This design was run with a modified .lib file in place of the original IHP SG13G2 PDK's. Gate delays, capacitances and power were changed (see the excerpt below), so these are not the results of the original IHP SG13G2. The PDK's .lef, .gds and wire RC files are unchanged.

`src/rtl/seq_comparator_pkg.sv`:
```
// Shared types and helpers for the sequential chunked magnitude comparator.
// State encoding, chunk-count math and cascade result normalisation.
package seq_comparator_pkg;

    typedef enum logic [1:0] {
        IDLE = 2'd0,
        BUSY = 2'd1,
        DONE = 2'd2
    } state_t;

    function automatic int num_chunks(input int width, input int chunk);
        return (width + chunk - 1) / chunk;
    endfunction

    // Result triple is {lt, eq, gt}; a malformed cascade degrades to "equal".
    function automatic logic [2:0] cascade_result(input logic [2:0] c);
        if (c == 3'b100 || c == 3'b010 || c == 3'b001) begin
            return c;
        end
        return 3'b010;
    endfunction

endpackage

```
`src/rtl/seq_comparator_chunk_compare.sv`:
```
// Combinational unsigned compare of one CHUNK-bit slice.
// Zero latency; invert_msb flips both sign bits so a signed top chunk orders correctly.
module chunk_compare #(
    parameter int CHUNK = 4
) (
    input  logic [CHUNK-1:0] a,
    input  logic [CHUNK-1:0] b,
    input  logic             invert_msb,
    output logic             lt,
    output logic             eq,
    output logic             gt
);

    logic [CHUNK-1:0] a_m;
    logic [CHUNK-1:0] b_m;

    always_comb begin
        a_m = a;
        b_m = b;
        if (invert_msb) begin
            a_m[CHUNK-1] = ~a[CHUNK-1];
            b_m[CHUNK-1] = ~b[CHUNK-1];
        end
        lt = (a_m < b_m);
        eq = (a_m == b_m);
        gt = (a_m > b_m);
    end

endmodule

```
`src/rtl/seq_comparator.sv`:
```
// Sequential WIDTH-bit comparator walking CHUNK-bit slices MSB first with early exit.
// Latency = chunks examined (1..NUM_CHUNKS); one request at a time, result held until out_ready.
module seq_comparator
    import seq_comparator_pkg::*;
#(
    parameter int WIDTH = 32,
    parameter int CHUNK = 4,
    localparam int NUM_CHUNKS = num_chunks(WIDTH, CHUNK),
    localparam int CU_W       = $clog2(NUM_CHUNKS + 1)
) (
    input  logic             clk,
    input  logic             rst_n,
    input  logic             in_valid,
    output logic             in_ready,
    input  logic [WIDTH-1:0] a,
    input  logic [WIDTH-1:0] b,
    input  logic             signed_mode,
    input  logic             lt_in,
    input  logic             eq_in,
    input  logic             gt_in,
    output logic             out_valid,
    input  logic             out_ready,
    output logic             lt,
    output logic             eq,
    output logic             gt,
    output logic [CU_W-1:0]  chunks_used
);

    localparam int EXT_W = NUM_CHUNKS * CHUNK;
    localparam int IDX_W = (NUM_CHUNKS > 1) ? $clog2(NUM_CHUNKS) : 1;
    localparam logic [EXT_W-1:0] LO_MASK = EXT_W'({WIDTH{1'b1}});
    localparam logic [EXT_W-1:0] HI_MASK = ~LO_MASK;
    localparam logic [IDX_W-1:0] TOP_IDX = IDX_W'(NUM_CHUNKS - 1);
    localparam logic [CU_W-1:0]  NC_CU   = CU_W'(NUM_CHUNKS);

    state_t             state_q, state_d;
    logic [EXT_W-1:0]   a_q, a_d;
    logic [EXT_W-1:0]   b_q, b_d;
    logic               signed_q, signed_d;
    logic [2:0]         casc_q, casc_d;
    logic [IDX_W-1:0]   idx_q, idx_d;
    logic [2:0]         res_q, res_d;
    logic [CU_W-1:0]    chunks_used_q, chunks_used_d;

    logic [CHUNK-1:0]   a_chunk;
    logic [CHUNK-1:0]   b_chunk;
    logic               c_lt, c_eq, c_gt;
    logic               invert_msb;

    assign a_chunk    = CHUNK'(a_q >> (idx_q * CHUNK));
    assign b_chunk    = CHUNK'(b_q >> (idx_q * CHUNK));
    assign invert_msb = signed_q && (idx_q == TOP_IDX);

    chunk_compare #(.CHUNK(CHUNK)) u_chunk_compare (
        .a          (a_chunk),
        .b          (b_chunk),
        .invert_msb (invert_msb),
        .lt         (c_lt),
        .eq         (c_eq),
        .gt         (c_gt)
    );

    always_comb begin
        state_d       = state_q;
        a_d           = a_q;
        b_d           = b_q;
        signed_d      = signed_q;
        casc_d        = casc_q;
        idx_d         = idx_q;
        res_d         = res_q;
        chunks_used_d = chunks_used_q;

        unique case (state_q)
            IDLE: begin
                if (in_valid) begin
                    // Extend to a whole number of chunks so the top chunk carries the sign.
                    a_d      = EXT_W'(a) | ((signed_mode && a[WIDTH-1]) ? HI_MASK : '0);
                    b_d      = EXT_W'(b) | ((signed_mode && b[WIDTH-1]) ? HI_MASK : '0);
                    signed_d = signed_mode;
                    casc_d   = {lt_in, eq_in, gt_in};
                    idx_d    = TOP_IDX;
                    state_d  = BUSY;
                end
            end
            BUSY: begin
                if (!c_eq) begin
                    res_d         = {c_lt, 1'b0, c_gt};
                    chunks_used_d = NC_CU - CU_W'(idx_q);
                    state_d       = DONE;
                end else if (idx_q == '0) begin
                    res_d         = cascade_result(casc_q);
                    chunks_used_d = NC_CU;
                    state_d       = DONE;
                end else begin
                    idx_d = idx_q - 1'b1;
                end
            end
            DONE: begin
                if (out_ready) begin
                    state_d = IDLE;
                end
            end
            default: state_d = IDLE;
        endcase
    end

    always_ff @(posedge clk or negedge rst_n) begin
        if (!rst_n) begin
            state_q       <= IDLE;
            a_q           <= '0;
            b_q           <= '0;
            signed_q      <= 1'b0;
            casc_q        <= '0;
            idx_q         <= '0;
            res_q         <= '0;
            chunks_used_q <= '0;
        end else begin
            state_q       <= state_d;
            a_q           <= a_d;
            b_q           <= b_d;
            signed_q      <= signed_d;
            casc_q        <= casc_d;
            idx_q         <= idx_d;
            res_q         <= res_d;
            chunks_used_q <= chunks_used_d;
        end
    end

    assign in_ready    = (state_q == IDLE);
    assign out_valid   = (state_q == DONE);
    assign lt          = res_q[2];
    assign eq          = res_q[1];
    assign gt          = res_q[0];
    assign chunks_used = chunks_used_q;

endmodule

```
`config.mk`:
```
export PLATFORM = ihp-sg13g2
export DESIGN_NAME = seq_comparator
export DESIGN_NICKNAME = d
export VERILOG_FILES = /design/src/rtl/seq_comparator_pkg.sv /design/src/rtl/seq_comparator_chunk_compare.sv /design/src/rtl/seq_comparator.sv
export SDC_FILE = /design/constraint.sdc
export NUM_CORES = 1
export LEC_CHECK = 0
export BUFFER_PORTS_ARGS = -buffer_cell sg13g2_buf_4
export CAP_MARGIN = 20
export CORE_MARGIN = 20
export CORE_UTILIZATION = 45
export CTS_BUF_LIST = sg13g2_buf_16
export DETAILED_ROUTE_END_ITERATION = 10
export LIB_FILES = /design/modified/sg13g2_stdcell_typ_1p20V_25C.lib
export PLACE_DENSITY = 0.7
export SYNTH_ARGS = -nofsm -noshare
export SYNTH_HDL_FRONTEND = slang
export SYNTH_SLANG_ARGS = --single-unit
```
`constraint.sdc`:
```
create_clock -name clk -period 8.7 [get_ports clk]
set_clock_uncertainty 0.2 [all_clocks]
set_input_delay 1.74 -clock clk [delete_from_list [all_inputs] [get_ports clk]]
set_output_delay 1.74 -clock clk [all_outputs]
set_load 0.005 [all_outputs]
```
`ihp-sg13g2_excerpts/config.mk`:
```
# Some lines of ihp-sg13g2/config.mk
# A value set with ?= is a default, which the design's own settings replace.
export DONT_USE_CELLS += \
sg13g2_lgcp_1 \
sg13g2_sighold \
sg13g2_slgcp_1 \
sg13g2_dfrbp_2
export IO_PLACER_V ?= Metal2
export IO_PLACER_H ?= Metal3
export CORE_MARGIN ?= 17.5
export PLACE_DENSITY ?= 0.65
export MIN_ROUTING_LAYER    ?= Metal2
export MAX_ROUTING_LAYER    ?= Metal5
```
`ihp-sg13g2_excerpts/tech.lef`:
```
# Some lines of ihp-sg13g2/lef/sg13g2_tech.lef
LAYER Metal1
  TYPE ROUTING ;
  DIRECTION HORIZONTAL ;
  PITCH 0.42 ;
  WIDTH 0.16 ;
END Metal1
LAYER Metal2
  TYPE ROUTING ;
  DIRECTION VERTICAL ;
  PITCH 0.48 ;
  WIDTH 0.20 ;
END Metal2
LAYER Metal3
  TYPE ROUTING ;
  DIRECTION HORIZONTAL ;
  PITCH 0.42 ;
  WIDTH 0.20 ;
END Metal3
LAYER Metal4
  TYPE ROUTING ;
  DIRECTION VERTICAL ;
  PITCH 0.48 ;
  WIDTH 0.20 ;
END Metal4
LAYER Metal5
  TYPE ROUTING ;
  DIRECTION HORIZONTAL ;
  PITCH 0.42 ;
  WIDTH 0.20 ;
END Metal5
# Some lines of ihp-sg13g2/lef/sg13g2_stdcell.lef
SITE CoreSite
  CLASS CORE ;
  SIZE 0.48 BY 3.78 ;
END CoreSite
```
`ihp-sg13g2_excerpts/setRC.tcl`:
```
# Some lines of ihp-sg13g2/setRC.tcl
# kohm/um and pF/um, for estimates until the routed wires are extracted.
set_layer_rc -layer Metal2 -resistance 2.53519E-03 -capacitance 1.69121E-04
set_layer_rc -layer Metal3 -resistance 1.54329E-03 -capacitance 1.82832E-04
set_layer_rc -layer Metal4 -resistance 6.31424E-04 -capacitance 1.66454E-04
set_layer_rc -layer Metal5 -resistance 6.84051E-04 -capacitance 8.57431E-05
set_wire_rc -signal -resistance 2.07259E-03 -capacitance 1.73072E-04
set_wire_rc -clock -resistance 2.48603E-03 -capacitance 1.44812E-04
```
`ihp-sg13g2_excerpts/modified/cells.lib`:
```
/* modified .lib (not the original values) */
/* Excerpt of the modified library that the flow read. Cells: for some kinds of gate, the type with
   the most instances after synthesis (run 1). Some cells of the worst setup path after synthesis
   (run 1) are included. Some of that path's arcs have their delay table, with only the index points
   near the path's slews and loads. Of an arc's conditions, only those that set its delay on the
   path are kept. The other tables are samples, cut to their first index points. Everything else is
   left out. */
/* /design/modified/sg13g2_stdcell_typ_1p20V_25C.lib (modified) */
library (sg13g2_stdcell_typ_1p20V_25C) {
  delay_model : table_lookup;
  capacitive_load_unit (1,pf);
  leakage_power_unit : "1pW";
  time_unit : "1ns";
  voltage_unit : "1V";
  input_threshold_pct_fall : 50;
  input_threshold_pct_rise : 50;
  nom_voltage : 1.2;
  output_threshold_pct_fall : 50;
  output_threshold_pct_rise : 50;
  slew_lower_threshold_pct_fall : 20;
  slew_lower_threshold_pct_rise : 20;
  slew_upper_threshold_pct_fall : 80;
  slew_upper_threshold_pct_rise : 80;
  power_lut_template (POWER_7x7ds1) {
    variable_1 : input_transition_time;
    variable_2 : total_output_net_capacitance;
  }
  lu_table_template (TIMING_DELAY_7x7ds1) {
    variable_1 : input_net_transition;
    variable_2 : total_output_net_capacitance;
  }
  power_lut_template (passive_POWER_7x1ds1) {
    variable_1 : input_transition_time;
  }
  cell (sg13g2_a21oi_1) {
    area : 9.072;
    cell_leakage_power : 100.74;
    pin (Y) {
      direction : "output";
      function : "!((A1*A2)+B1)";
      timing () {
        related_pin : "A1";
        timing_sense : negative_unate;
        timing_type : combinational;
        cell_rise (TIMING_DELAY_7x7ds1) {
          index_1 ("0.0186, 0.0966");
          index_2 ("0.001, 0.0234");
          values ( \
            "0.0816237, 0.310943", \
            "0.126407, 0.367422" \
          );
        }
      }
    }
    pin (A1) {
      direction : "input";
      capacitance : 0.00421949;
    }
    pin (A2) {
      direction : "input";
      capacitance : 0.00426929;
    }
    pin (B1) {
      direction : "input";
      capacitance : 0.00402961;
    }
  }
  cell (sg13g2_and3_1) {
    area : 12.7008;
    cell_leakage_power : 148.129;
    pin (X) {
      direction : "output";
      function : "(A*B*C)";
      timing () {
        related_pin : "A";
        timing_sense : positive_unate;
        timing_type : combinational;
        cell_rise (TIMING_DELAY_7x7ds1) {
          index_1 ("0.0186, 0.0966, 0.174");
          index_2 ("0.001, 0.0234, 0.039");
          values ( \
            "0.116871, 0.21516, 0.272312", \
            "0.15821, 0.257163, 0.31469", \
            "0.188304, 0.289253, 0.346807" \
          );
        }
      }
    }
    pin (A) {
      direction : "input";
      capacitance : 0.00382894;
    }
    pin (B) {
      direction : "input";
      capacitance : 0.00379676;
    }
    pin (C) {
      direction : "input";
      capacitance : 0.00380894;
    }
  }
  cell (sg13g2_buf_1) {
    area : 7.2576;
    cell_leakage_power : 124.658;
    pin (X) {
      direction : "output";
      function : "A";
      timing () {
        related_pin : "A";
        timing_sense : positive_unate;
        timing_type : combinational;
        cell_rise (TIMING_DELAY_7x7ds1) {
          index_1 ("0.0186, 0.0966, 0.174, 0.3294");
          index_2 ("0.001, 0.0234, 0.039, 0.0648, 0.108");
          values ( \
            "0.0929407, 0.215639, 0.297126, 0.431632, 0.656312", \
            "0.155162, 0.279056, 0.360676, 0.49497, 0.719995", \
            "0.194084, 0.319357, 0.400821, 0.535342, 0.760065", \
            "0.248538, 0.379056, 0.460368, 0.59428, 0.81874" \
          );
        }
      }
    }
    pin (A) {
      direction : "input";
      capacitance : 0.00332718;
    }
  }
  cell (sg13g2_dfrbpq_1) {
    area : 48.9888;
    cell_leakage_power : 541.147;
    pin (Q) {
      direction : "output";
      function : "IQ";
      timing () {
        related_pin : "CLK";
        timing_sense : non_unate;
        timing_type : rising_edge;
        cell_rise (TIMING_DELAY_7x7ds1) {
          index_1 ("0.0186, 0.0966");
          index_2 ("0.001, 0.0234");
          values ( \
            "0.189138, 0.268083", \
            "0.234598, 0.314239" \
          );
        }
      }
    }
    pin (CLK) {
      direction : "input";
      capacitance : 0.00290816;
      internal_power () {
        rise_power (passive_POWER_7x1ds1) {
          index_1 ("0.0186, 0.0966");
          values ( \
            "0.00950025, 0.00916803" \
          );
        }
      }
    }
    pin (D) {
      direction : "input";
      capacitance : 0.0014906;
    }
    pin (RESET_B) {
      direction : "input";
      capacitance : 0.00534099;
    }
    ff (IQ,IQN) {
      clear : "RESET_B'";
      clocked_on : "CLK";
      next_state : "D";
    }
  }
  cell (sg13g2_inv_1) {
    area : 5.4432;
    cell_leakage_power : 52.9227;
    pin (Y) {
      direction : "output";
      function : "!(A)";
      timing () {
        related_pin : "A";
        timing_sense : negative_unate;
        timing_type : combinational;
        cell_rise (TIMING_DELAY_7x7ds1) {
          index_1 ("0.0186, 0.0966, 0.174");
          index_2 ("0.001, 0.0234, 0.039");
          values ( \
            "0.0308471, 0.127345, 0.192206", \
            "0.0597501, 0.191068, 0.258513", \
            "0.074189, 0.241545, 0.316856" \
          );
        }
      }
    }
    pin (A) {
      direction : "input";
      capacitance : 0.00389973;
    }
  }
  cell (sg13g2_mux2_1) {
    area : 18.144;
    cell_leakage_power : 379.362;
    pin (X) {
      direction : "output";
      function : "(!S*A0)+(S*A1)";
      timing () {
        related_pin : "S";
        timing_sense : negative_unate;
        timing_type : combinational;
        when : "(A0 * !A1)";
        cell_fall (TIMING_DELAY_7x7ds1) {
          index_1 ("0.3294, 0.6408, 1.263");
          index_2 ("0.001, 0.0234");
          values ( \
            "0.436375, 0.565038", \
            "0.523413, 0.652123", \
            "0.643964, 0.774074" \
          );
        }
      }
      internal_power () {
        related_pin : "S";
        rise_power (POWER_7x7ds1) {
          index_1 ("0.0186, 0.0966, 0.174");
          index_2 ("0.001, 0.0234, 0.039");
          values ( \
            "0.0114367, 0.0119163, 0.0119509", \
            "0.0113216, 0.0117769, 0.0118505", \
            "0.0112823, 0.0116484, 0.011726" \
          );
        }
      }
    }
    pin (A0) {
      direction : "input";
      capacitance : 0.00392058;
    }
    pin (A1) {
      direction : "input";
      capacitance : 0.0040673;
    }
    pin (S) {
      direction : "input";
      capacitance : 0.00712094;
    }
  }
  cell (sg13g2_nand2_1) {
    area : 7.2576;
    pin (Y) {
      direction : "output";
      function : "!(A*B)";
      timing () {
        related_pin : "A";
        timing_sense : negative_unate;
        timing_type : combinational;
        cell_rise (TIMING_DELAY_7x7ds1) {
          index_1 ("0.0186, 0.0966, 0.174");
          index_2 ("0.001, 0.0234");
          values ( \
            "0.0379391, 0.145057", \
            "0.0729884, 0.216287", \
            "0.0904794, 0.272724" \
          );
        }
      }
    }
    pin (A) {
      direction : "input";
      capacitance : 0.00395372;
    }
    pin (B) {
      direction : "input";
      capacitance : 0.00408002;
    }
  }
  cell (sg13g2_nand2b_1) {
    area : 9.072;
    cell_leakage_power : 97.7497;
    pin (Y) {
      direction : "output";
      function : "!(!A_N*B)";
    }
    pin (A_N) {
      direction : "input";
      capacitance : 0.00307179;
    }
    pin (B) {
      direction : "input";
      capacitance : 0.00414476;
    }
  }
  cell (sg13g2_nor2b_1) {
    area : 9.072;
    cell_leakage_power : 182.361;
    pin (Y) {
      direction : "output";
      function : "!(A+!B_N)";
      timing () {
        related_pin : "A";
        timing_sense : negative_unate;
        timing_type : combinational;
        cell_rise (TIMING_DELAY_7x7ds1) {
          index_1 ("0.0186, 0.0966, 0.174");
          index_2 ("0.001, 0.0234");
          values ( \
            "0.0667586, 0.317686", \
            "0.1101, 0.38435", \
            "0.133465, 0.447556" \
          );
        }
      }
    }
    pin (A) {
      direction : "input";
      capacitance : 0.00356665;
    }
    pin (B_N) {
      direction : "input";
      capacitance : 0.00276443;
    }
  }
  cell (sg13g2_o21ai_1) {
    area : 9.072;
    cell_leakage_power : 164.632;
    pin (Y) {
      direction : "output";
      function : "!((A1+A2)*B1)";
      timing () {
        related_pin : "A1";
        timing_sense : negative_unate;
        timing_type : combinational;
        cell_rise (TIMING_DELAY_7x7ds1) {
          index_1 ("0.0186, 0.0966, 0.174");
          index_2 ("0.001, 0.0234");
          values ( \
            "0.0768677, 0.257171", \
            "0.109651, 0.294437", \
            "0.130967, 0.32633" \
          );
        }
      }
      internal_power () {
        related_pin : "B1";
        rise_power (POWER_7x7ds1) {
          index_1 ("0.0186, 0.0966, 0.174");
          index_2 ("0.001, 0.0234, 0.039");
          values ( \
            "0.00179519, 0.00233957, 0.00233149", \
            "0.00163261, 0.00208938, 0.00213069", \
            "0.00178979, 0.00193604, 0.00208058" \
          );
        }
      }
    }
    pin (A1) {
      direction : "input";
      capacitance : 0.00502361;
    }
    pin (A2) {
      direction : "input";
      capacitance : 0.00497749;
    }
    pin (B1) {
      direction : "input";
      capacitance : 0.00478235;
    }
  }
  cell (sg13g2_or2_1) {
    area : 9.072;
    cell_leakage_power : 114.895;
    pin (X) {
      direction : "output";
      function : "(A+B)";
      timing () {
        related_pin : "A";
        timing_sense : positive_unate;
        timing_type : combinational;
        cell_rise (TIMING_DELAY_7x7ds1) {
          index_1 ("0.0186, 0.0966");
          index_2 ("0.001, 0.0234, 0.039");
          values ( \
            "0.104842, 0.227554, 0.30834", \
            "0.173967, 0.297652, 0.378536" \
          );
        }
      }
    }
    pin (A) {
      direction : "input";
      capacitance : 0.00345625;
    }
    pin (B) {
      direction : "input";
      capacitance : 0.00321597;
    }
  }
  cell (sg13g2_xor2_1) {
    area : 14.5152;
    cell_leakage_power : 140.461;
    pin (X) {
      direction : "output";
      function : "(A^B)";
      timing () {
        related_pin : "A";
        timing_sense : non_unate;
        timing_type : combinational;
        cell_rise (TIMING_DELAY_7x7ds1) {
          index_1 ("0.0186, 0.0966");
          index_2 ("0.001, 0.0234, 0.039");
          values ( \
            "0.0775186, 0.25168, 0.370964", \
            "0.115288, 0.295372, 0.415044" \
          );
        }
      }
    }
    pin (A) {
      direction : "input";
      capacitance : 0.0075263;
    }
    pin (B) {
      direction : "input";
      capacitance : 0.00672765;
    }
  }
}
```
Results with the modified .lib:
==> Cells and area after synthesis (run 1), for the excerpt's cell types <==
{ "synth_cell_usage": {"columns": ["cell", "n", "total_area_um2"], "rows": [
  ["dfrbpq_1", 80, 3919.1],
  ["mux2_1", 75, 1360.8],
  ["o21ai_1", 11, 99.8],
  ["nand2b_1", 8, 72.6],
  ["buf_1", 8, 58.1],
  ["nor2b_1", 7, 63.5],
  ["a21oi_1", 6, 54.4],
  ["xor2_1", 4, 58.1],
  ["nand2_1", 3, 21.8],
  ["or2_1", 2, 18.1],
  ["inv_1", 2, 10.9],
  ["and3_1", 1, 12.7],
  ["other types (15)", 45, 1030.5],
  ["all cells", 252, 6780.4]
]} }

==> Cell delays on the worst setup path before layout (run 1) <==
No wires, ideal clock.
{ "synth_launch": {"kind": "input -> register", "port_arrival_ns": 1.7400} }
{ "synth_arcs": {"columns": ["cell", "pins", "edges", "input_slew_ns", "fanout", "output_load_pF", "arc_delay_ns", "t_out_ns"], "rows": [
  ["nand2_1", "A to Y", "fall to rise", 0.0000, 1, 0.0034, 0.0400, 1.7800],
  ["buf_1", "A to X", "rise to rise", 0.0777, 7, 0.0236, 0.2647, 2.0447],
  ["buf_1", "A to X", "rise to rise", 0.1958, 10, 0.0719, 0.5803, 2.6250],
  ["mux2_1", "S to X", "rise to fall", 0.5603, 1, 0.0015, 0.5038, 3.1288]
]} }
{ "synth_path_end": {"arrival_time_ns": 3.1288, "t_required_ns": 8.3356, "path_slack_ns": 5.2068} }

Results with the modified .lib:
==> results.txt, run 1 <==
----------------------------------------------------
[Clock tree]
  Clock tree from TritonCTS ... done
  Post-CTS Hold Buffers ... 0
  Cell at the root of the clock tree ... sg13g2_buf_16
  Clk sinks ... 80
  Clock-pin slew on the worst setup and hold paths ... 0.06 ns
  Clock network latency to the later pin of the worst-skew pair ... 0.51 ns
  Number of CTS-inserted buffers ... 17
  Number of setup buffers added after CTS ... 0
  Largest buffer count on any clock path ... 2
  Resized Gates After CTS ... 0
  Htree depth ... 4

[STA]
  RSZ-0062 raised after global routing ... false
  Endpoints failing hold ... 0
  Highest achievable clock rate ... 0.211 GHz
  Pins over their fanout limit ... 1
  Final setup violating endpoints ... 0
  Time the worst path needs with I/O delays and setup ... 4.75 ns
  Worst Max-Slew Pin Slew ... 0.847 ns
  Least setup slack across all paths after layout ... 3.95 ns
  Final TNS setup ... 0 ns
  Max_slew headroom ... 0.662
  Count of pins over their slew limit ... 0
  Share of the clock period used by the worst path ... 0.546
  Worst hold slack across all endpoints ... approximately 0.21 ns

[Synth]
  Count of distinct cell types in the synthesized netlist ... 27
  Seq cells post-synth ... 80
  Mapped Cells ... 252
  Mapped cell area ... 0.00678 mm^2
  Count of synthesis-stage warnings from yosys ... 1
  Fraction of the yosys area taken by sequential cells ... 0.578
  Per-instance average area after synthesis ... 26.9 um^2
  Number of nets in the synthesized netlist ... 324

[Global routing]
  Number of antenna violations at the first check in global routing ... 0
  Metal4 capacity usage during global routing ... 0
  Maximum number of pins on one net before global-route repair ... 17
  Total track usage ... 0.0622
  Number of global-route vias before repair ... 2631
  GR Metal2 Demand/Resource ... 0.143
  Leftover overflow at the end of global routing ... 0
  Metal3 Resource Use GR ... 0.110
  Global-route wire length before repair ... 18100 um
  Peak-usage layer in the global routing report ... Metal2

[Floorplan]
  Standard-cell rows ... 31
  Initial cell density of the core ... 0.473
  Tap cells ... 0
  Core Region ... 0.0143 mm^2
  Area enclosed by the die boundary ... 0.0265 mm^2
  Total I/O pin count ... 81
  Die boundary width ... between 150 and 200 um
  Die span in y ... 163 um

[Layout]
  Antenna diode count ... 0
  Number of nets in the layout ... 438
  P&R area growth vs syn ... 28.5%
  Ratio of cells with drive above 1 in the final layout ... 0.275
  Most frequent cells in the layout ... sg13g2_dfrbpq_1, sg13g2_buf_4, sg13g2_mux2_1, sg13g2_buf_1, sg13g2_buf_16

[Outcome]
  Failing checks ... max-fanout violations
  Result of the run ... finished, violations left

[Route]
  Iter 0 DRT Violations ... a little under 70
  Number of remaining DRC errors ... 0
  Vias/cell ... ~6.3
  Vias ... 2292
  Routed WL ... approximately 11000 um
  Number of iterations in the first detailed-routing pass ... 4
  Post-DR wirelength/cell ... 31.5 um
  Number of nets still failing antenna checks after routing ... 0

[Setup path]
  Crit Path Max Fanout ... 8
  Arrival time worst endpoint ... 4.90 ns
  Category of the worst setup path capture point ... register
  Critical Path RT ... about 8.9 ns
  Critical path launch point type ... register
  Setup CP Type ... reg -> reg

[Placed design]
  Post-placement worst setup slack ... 3.85 ns
  Final estimated routing congestion in global placement ... 0.532
  Detailed Place HPWL ... 9220 um
  Port bufs ... 80

[Power and ir drop]
  Highest ir drop seen on vdd ... 0.00234 V
  Power per Cell Area ... 189 mW/mm^2
  Leakage power total ... approximately 0.5 uW
  Design Power ... 1640 uW

[Hold path]
  Worst hold-check path type ... reg -> reg

[Job]
  Max_cap viols ... 0

----------------------------------------------------
area by class of cell:
cell class                      instances  area (um^2)
Inverter                                2         10.9
Timing Repair Buffer                  110         1380
Clock buffer                           17          771
Sequential cell                        80         3920
Multi-Input combinational cell        155         2630
Fill cell                             665         5630
cell families after synthesis:
family / share of synthesized area
muxes: 0.291
DFF: 0.578
and+or+nand+nor: 0.0442
AOI/OAI and AO/OA: 0.0404
buffers and inverters: 0.0340
xor gates and xnor gates: 0.0128
flip-flops by register name, summed over array words and instances, names as in the netlist:
| name | count |
|---|---|
| idx_q | 3 |
| res_q | 3 |
| b_q | 32 |
| a_q | 32 |
| signed_q | 1 |
| state_q | 2 |
| chunks_used | 4 |
| casc_q | 3 |
cell usage after synthesis, drive strengths merged:
| cell type | n | area (um^2) |
|---|---|---|
| buf | 15 | 220 |
| nor2 | 4 | 29.0 |
| inv | 2 | 10.9 |
| and2 | 1 | 9.07 |
| nand2b | 8 | 72.6 |
| a21o | 4 | 50.8 |
| nor2b | 8 | 76.2 |
| xor2 | 4 | 58.1 |
| a22oi | 1 | 10.8 |
| mux2 | 75 | 1360 |
| mux4 | 16 | 610 |
| and3 | 1 | 12.7 |
| nand2 | 4 | 32.7 |
| dfrbpq | 80 | 3920 |
| a221oi | 4 | 58.1 |
| nor4 | 1 | 21.8 |
| xnor2 | 2 | 29.0 |
| a21oi | 6 | 54.4 |
| nand3 | 3 | 27.2 |
| o21ai | 11 | 99.8 |
| or2 | 2 | 18.1 |
final timing paths:
check | from | end | slack, ns | depth (start not counted)
max | idx_q[1] | idx_q[0] | 3.95 | 9
min | chunks_used[3] | chunks_used[3] | 0.21 | 2
max reg2reg | idx_q[1] | idx_q[0] | 3.95 | 9
min in group asynchronous | rst_n | b_q[3] | 1.39 | 1
min reg2reg | chunks_used[3] | chunks_used[3] | 0.21 | 2
max in group asynchronous | rst_n | a_q[25] | 5.18 | 4
routing by layer:
layer	wire length, um	up-vias
Metal2	5740	1038
Metal4	68	0
Metal1	-	1235
Metal3	5640	19
Metal5	0	-
per-stage QoR:
stage	area (um^2)	std cells	util
floorplan	6780	252	-
detailed placement	7940	347	0.554
finish	8710	364	0.607
global placement	7940	347	0.554
CTS	8710	364	0.607
global route	8710	364	0.607
power breakdown:
part | switching, uW | internal, uW | total [uW]
clock | 136 | 293 | 430
sequential | 84.6 | 631 | 716
combinational | 181 | 316 | 497
worst max-delay path, cell delays in order (launching register included):
cell and delay [ns]:
sg13g2_dfrbpq_1 0.39, sg13g2_buf_1 0.58, sg13g2_buf_1 0.63, sg13g2_mux4_1 0.46
sg13g2_mux2_1 0.37, sg13g2_nor2b_1 0.27, sg13g2_nor4_2 0.56, sg13g2_nand3_1 0.61
sg13g2_o21ai_1 0.25, sg13g2_mux2_1 0.28
(Power assumes the default switching activity.)
==> inputs of run 2 (changes only) <==
Clock period 8.7 ns to 4.6 ns, I/O delays scaled along.
Results with the modified .lib:
==> run 2 against run 1 <==
First-iteration DRC count down 1.4%. The run still ends with max-fanout violations unresolved. Worst setup slack got worse by 3.4 ns. Power increased by 90%. Global-route usage is 0.14 points higher. Critical path depth shrank 1. Clock power up 88%. Fmax grew 17%. Non-clock buffer count up 4. Die area unchanged. Final cell count up 1.1%. Sequential power is 91% higher. Critical path type unchanged.
==> results.txt, run 2 (synthesized netlist as in run 1, its figures left out) <==
----------------------------------------------------
[Power and ir drop]
  Highest ir drop seen on vdd ... 0.00736 V (was 0.00234 V)
  Power per Cell Area ... 357 mW/mm^2 (was 189 mW/mm^2)
  Leakage power total ... 0.490 uW (was 0.498 uW)

[Clock tree]
  Clock tree from TritonCTS ... done (unchanged)
  Largest buffer count on any clock path ... 2 (unchanged)
  Resized Gates After CTS ... 0 (unchanged)
  Post-CTS Hold Buffers ... 0 (unchanged)
  Clock-pin slew on the worst setup and hold paths ... 0.06 ns (about the same)
  Number of CTS-inserted buffers ... 17 (unchanged)
  Number of setup buffers added after CTS ... 0 (unchanged)
  Cell at the root of the clock tree ... sg13g2_buf_16 (unchanged)
  Htree depth ... 4 (unchanged)
  Clock network latency to the later pin of the worst-skew pair ... 0.52 ns (was 0.51 ns)
  Clk sinks ... 80 (unchanged)

[Layout]
  Antenna diode count ... 0 (unchanged)
  Ratio of cells with drive above 1 in the final layout ... 0.277 (was 0.275)
  Most frequent cells in the layout ... sg13g2_dfrbpq_1, sg13g2_buf_4, sg13g2_mux2_1, sg13g2_buf_1, sg13g2_buf_16 (unchanged)
  Filler Cell Count ... 690 (was 665)
  P&R area growth vs syn ... 29.0% (was 28.5%)
  Number of nets in the layout ... 442 (was 438)
  Core utilization of the finished layout ... 0.610 (was 0.607)

[Floorplan]
  Die span in y ... 163 um (unchanged)
  Core Region ... 0.0143 mm^2 (unchanged)
  Tap cells ... 0 (unchanged)
  Area enclosed by the die boundary ... 0.0265 mm^2 (unchanged)
  Initial cell density of the core ... 0.473 (unchanged)
  Die boundary width ... 163 um (unchanged)
  Total I/O pin count ... 81 (unchanged)
  Standard-cell rows ... 31 (unchanged)

[Route]
  Number of iterations in the first detailed-routing pass ... 4 (unchanged)
  Vias/cell ... 6.12 (was 6.30)
  Wire length the detailed router placed on Metal2 ... 6140 um (was 5740 um)
  Routed WL ... 11800 um (was 11500 um)
  Number of remaining DRC errors ... 0 (unchanged)
  Metal4 WL post-DR ... 45 um (was 68 um)
  Metal3 wire len ... 5570 um (was 5640 um)
  Vias ... 2253 (was 2292)
  Number of nets still failing antenna checks after routing ... 0 (unchanged)
  Post-DR wirelength/cell ... 31.9 um (was 31.5 um)
  Iter 0 DRT Violations ... 68 (was 69)

[STA]
  Time the worst path needs with I/O delays and setup ... 4.06 ns (was 4.75 ns)
  Max_slew headroom ... 0.740 (was 0.662)
  Pins over their fanout limit ... 1 (unchanged)
  Final setup violating endpoints ... 0 (unchanged)
  Share of the clock period used by the worst path ... 0.882 (was 0.546)
  Final TNS setup ... 0 ns (unchanged)
  Endpoints failing hold ... 0 (unchanged)
  Count of pins over their slew limit ... 0 (unchanged)
  Highest achievable clock rate ... 0.246 GHz (was 0.211 GHz)
  Worst Max-Slew Pin Slew ... 0.653 ns (was 0.847 ns)
  RSZ-0062 raised after global routing ... false (unchanged)

[Placed design]
  Detailed Place HPWL ... 9520 um (was 9220 um)
  Final estimated routing congestion in global placement ... 0.534 (was 0.532)
  Port bufs ... 80 (unchanged)

[Setup path]
  CP delay by family, top ... multiplexers (was simple AND/OR/NAND/NOR gates)
  Category of the worst setup path capture point ... register (unchanged)
  Setup CP Type ... reg -> reg (unchanged)
  Crit path max-delay cell type ... sg13g2_mux4_1 (was sg13g2_buf_1)
  Critical path launch point type ... register (unchanged)
  Arrival time worst endpoint ... 4.23 ns (was 4.90 ns)
  Critical Path RT ... 4.77 ns (was 8.86 ns)
  Crit-path cells ... buf_2, mux4_1, mux2_1, xor2_1, nor4_2, nand2_2, o21ai_1, a21o_1 (was buf_1, buf_1, mux4_1, mux2_1, nor2b_1, nor4_2, nand3_1, o21ai_1, mux2_1)
  Crit Path Max Fanout ... 7 (was 8)
  Combined buffer and inverter count along the critical path ... 1 (was 2)
  Worst stage delay on the critical path ... 0.66 ns (was 0.63 ns)

[Global routing]
  Maximum number of pins on one net before global-route repair ... 17 (unchanged)
  Global-route wire length before repair ... 18500 um (was 18100 um)
  Peak-usage layer in the global routing report ... Metal2 (unchanged)
  GR Metal2 Demand/Resource ... 0.151 (was 0.143)
  Metal4 capacity usage during global routing ... 0 (unchanged)
  Metal3 Resource Use GR ... 0.108 (was 0.110)
  Total track usage ... 0.0636 (was 0.0622)
  Number of global-route vias before repair ... 2642 (was 2631)
  Number of antenna violations at the first check in global routing ... 0 (unchanged)
  Leftover overflow at the end of global routing ... 0 (unchanged)

[Hold path]
  Worst hold-check path type ... reg -> reg (unchanged)

[Outcome]
  Result of the run ... finished, violations left (unchanged)
  Failing checks ... max-fanout violations (unchanged)

[Job]
  Max_cap viols ... 0 (unchanged)

----------------------------------------------------
[run 2: cell count changes in the layout (fill, tap and decap cells not counted), sizes merged]
cell and delta:
buf +4
[run 2: worst min-delay path: cells and delay by family (launching register included)]
| family | cells | cell delay, ns |
|---|---|---|
| flip-flops | 1 | 0.25 |
| AO/OA/AOI/OAI | 2 | 0.13 |
[run 2: per-layer routing]
layer,vias up,part of all wire
Metal5,-,0
Metal4,0,0.0038
Metal3,7,0.47
Metal2,1001,0.52
Metal1,1245,-
[run 2: layout make-up]
type	count	area, um^2	share of cell area
clock buffer	17	771	0.0882
inverter	2	10.9	0.00125
multi-input combinational	155	2630	0.301
sequential	80	3920	0.448
timing repair buffer	114	1410	0.161
[run 2: path summary, 6_finish.rpt]
check,end,from,slack [ns],cells after the start
setup / recovery,res_q[0],idx_q[2],0.54,8
hold / removal,chunks_used[3],chunks_used[3],0.22,2
setup reg to reg,res_q[0],idx_q[2],0.54,8
hold reg to reg,chunks_used[3],chunks_used[3],0.22,2
max in group asynchronous,a_q[14],rst_n,2.55,3
min in group asynchronous,b_q[4],rst_n,0.54,1
[run 2: report_power, final]
group	internal, uW	switching [uW]
registers	1190	173
logic	599	346
clock network	555	254
[run 2: through the flow]
step           std cells  power, uW  cell area (um^2)  hold slack [ns]  worst slack [ns]
2_1_floorplan        252       2100              6780            0.156              1.20
3_3_place_gp         351       2320              7970            0.186             0.701
3_5_place_dp         351       2340              7970            0.193             0.564
4_1_cts              368       3150              8740            0.215             0.532
5_1_grt              368       3260              8740            0.254             0.321
6_report             368       3120              8740            0.218             0.542
==> inputs of run 3 (changes only) <==
Settings changed: RECOVER_POWER set to 25.
Results with the modified .lib:
==> run 3 against run 2 <==
The run still ends with max-fanout violations unresolved. Design area barely moved. Utilization fell by 0.051 points. Register-to-register slack barely moved. First-iteration DRC count did not move.
==> results.txt, run 3 (synthesized netlist as in run 1, its figures left out) <==
----------------------------------------------------
[Clock tree]
  Clk sinks ... 80 (unchanged)
  Number of setup buffers added after CTS ... 0 (unchanged)
  Clock tree from TritonCTS ... done (unchanged)
  Largest buffer count on any clock path ... 2 (unchanged)
  Post-CTS Hold Buffers ... 0 (unchanged)
  Resized Gates After CTS ... 0 (unchanged)
  Number of CTS-inserted buffers ... 17 (unchanged)
  Htree depth ... 4 (unchanged)
  Clock network latency to the later pin of the worst-skew pair ... 0.52 ns (about the same)
  Clock-pin slew on the worst setup and hold paths ... 0.06 ns (about the same)
  Cell at the root of the clock tree ... sg13g2_buf_16 (unchanged)

[Floorplan]
  Standard-cell rows ... 31 (unchanged)
  Area enclosed by the die boundary ... 0.0265 mm^2 (unchanged)
  Tap cells ... 0 (unchanged)
  Core Region ... 0.0143 mm^2 (unchanged)
  Initial cell density of the core ... 0.473 (unchanged)
  Total I/O pin count ... 81 (unchanged)
  Die span in y ... 163 um (unchanged)
  Die boundary width ... 163 um (unchanged)

[STA]
  Worst hold slack across all endpoints ... 0.218 ns (unchanged)
  Final setup violating endpoints ... 0 (unchanged)
  Pins over their fanout limit ... 1 (unchanged)
  RSZ-0062 raised after global routing ... false (unchanged)
  Share of the clock period used by the worst path ... 0.882 (unchanged)
  Highest achievable clock rate ... 0.246 GHz (unchanged)
  Worst Max-Slew Pin Slew ... 0.653 ns (unchanged)
  Max_slew headroom ... 0.740 (unchanged)
  Time the worst path needs with I/O delays and setup ... 4.06 ns (unchanged)
  Final TNS setup ... 0 ns (unchanged)
  Count of pins over their slew limit ... 0 (unchanged)
  Endpoints failing hold ... 0 (unchanged)

[Layout]
  Antenna diode count ... 0 (unchanged)
  Final non-filler cell area ... 0.00874 mm^2 (about the same)
  Most common cell after layout, fill and taps aside ... sg13g2_dfrbpq_1
  Ratio of cells with drive above 1 in the final layout ... 0.274 (was 0.277)
  P&R area growth vs syn ... 28.8% (was 29.0%)
  Most frequent cells in the layout ... sg13g2_dfrbpq_1, sg13g2_buf_4, sg13g2_mux2_1, sg13g2_buf_1, sg13g2_buf_16 (unchanged)
  Number of nets in the layout ... 442 (unchanged)
  Layout Cells excl Fill ... 368 (unchanged)

[Placed design]
  Post-placement cell area ... 0.00797 mm^2 (unchanged)
  Detailed Place HPWL ... 9520 um (unchanged)
  Placed cell count ... 351 (unchanged)
  Port bufs ... 80 (unchanged)
  Final estimated routing congestion in global placement ... 0.534 (unchanged)

[Route]
  Number of iterations in the first detailed-routing pass ... 4 (unchanged)
  Iter 0 DRT Violations ... 68 (unchanged)
  Vias ... 2253 (unchanged)
  Number of remaining DRC errors ... 0 (unchanged)
  Vias/cell ... 6.12 (unchanged)
  Number of nets still failing antenna checks after routing ... 0 (unchanged)
  Post-DR wirelength/cell ... 31.9 um (about the same)
  Routed WL ... 11800 um (about the same)

[Setup path]
  Arrival time worst endpoint ... 4.23 ns (about the same)
  Critical Path RT ... 4.77 ns (about the same)
  Minimum setup slack among reg-to-reg paths ... 0.54 ns (about the same)
  Category of the worst setup path capture point ... register (unchanged)
  Setup CP Type ... reg -> reg (unchanged)
  Crit Reg-Reg Endpoint ... res_q[0] (unchanged)
  Worst r2r src ... idx_q[2] (unchanged)
  Crit Path Max Fanout ... 7 (unchanged)
  Critical path launch point type ... register (unchanged)
  Number of cells traversed by the worst register-to-register path ... 8 (unchanged)

[Power and ir drop]
  Power per Cell Area ... 357 mW/mm^2 (about the same)
  Leakage power total ... 0.491 uW (was 0.490 uW)
  Design Power ... 3120 uW (about the same)
  Highest ir drop seen on vdd ... 0.00736 V (unchanged)

[Hold path]
  Critical hold path startpoint ... chunks_used[3] (unchanged)
  Worst hold-check path type ... reg -> reg (unchanged)
  Hold Path Sink ... chunks_used[3] (unchanged)
  Cell count of the worst hold path ... 2 (unchanged)

[Global routing]
  Maximum number of pins on one net before global-route repair ... 17 (unchanged)
  Global-route wire length before repair ... 18500 um (unchanged)
  Total track usage ... 0.0636 (unchanged)
  Number of global-route vias before repair ... 2642 (unchanged)
  Number of antenna violations at the first check in global routing ... 0 (unchanged)
  Leftover overflow at the end of global routing ... 0 (unchanged)

[Job]
  Max_cap viols ... 0 (unchanged)

[Outcome]
  Failing checks ... max-fanout violations (unchanged)
  Result of the run ... finished, violations left (unchanged)

----------------------------------------------------
-- run 3: cell count changes in the layout (fill, tap and decap cells not counted) --
cell	delta
sg13g2_buf_1	+1
sg13g2_buf_4	-1
-- run 3: cell type report --
type	instances	area, um^2
Clock buffer	17	771
Inverter	2	10.9
Timing Repair Buffer	114	1400
Fill cell	691	5610
Multi-Input combinational cell	155	2630
Sequential cell	80	3920
-- run 3: report_power, final --
group | internal [uW] | switching (uW)
logic | 599 | 346
registers | 1190 | 173
clock network | 555 | 254
total | 2350 | 774
-- run 3: how the worst max path moves through the flow --
stage / startpoint / endpoint / slack (ns)
6_report: idx_q[2] / res_q[0] / 0.54
4_1_cts: idx_q[2] / chunks_used[1] / 0.53
3_3_place_gp: idx_q[2] / chunks_used[1] / 0.70
2_1_floorplan: idx_q[2] / chunks_used[1] / 1.20
5_1_grt: idx_q[2] / idx_q[0] / 0.32
3_5_place_dp: idx_q[2] / chunks_used[1] / 0.56
-- run 3: per-layer routing --
metal   up-vias  track usage  routed length [um]
Metal1     1245            -                   -
Metal2     1001        0.151                6140
Metal3        7        0.108                5570
Metal4        0            0                  45
Metal5        -            0                   0
-- run 3: metrics by stage --
stage / utilization / setup WS [ns]
floorplan: - / 1.20
global placement: 0.556 / 0.701
detailed placement: 0.556 / 0.564
CTS: 0.610 / 0.532
global route: 0.609 / 0.321
finish: 0.609 / 0.542
-- run 3: worst max-delay path, cell delays in order, from the launching register on --
cell and delay, ns:
sg13g2_dfrbpq_1 0.35, sg13g2_buf_2 0.53, sg13g2_mux4_1 0.66, sg13g2_mux2_1 0.33
sg13g2_xor2_1 0.18, sg13g2_nor4_2 0.56, sg13g2_nand2_2 0.34, sg13g2_o21ai_1 0.42
sg13g2_a21o_1 0.35
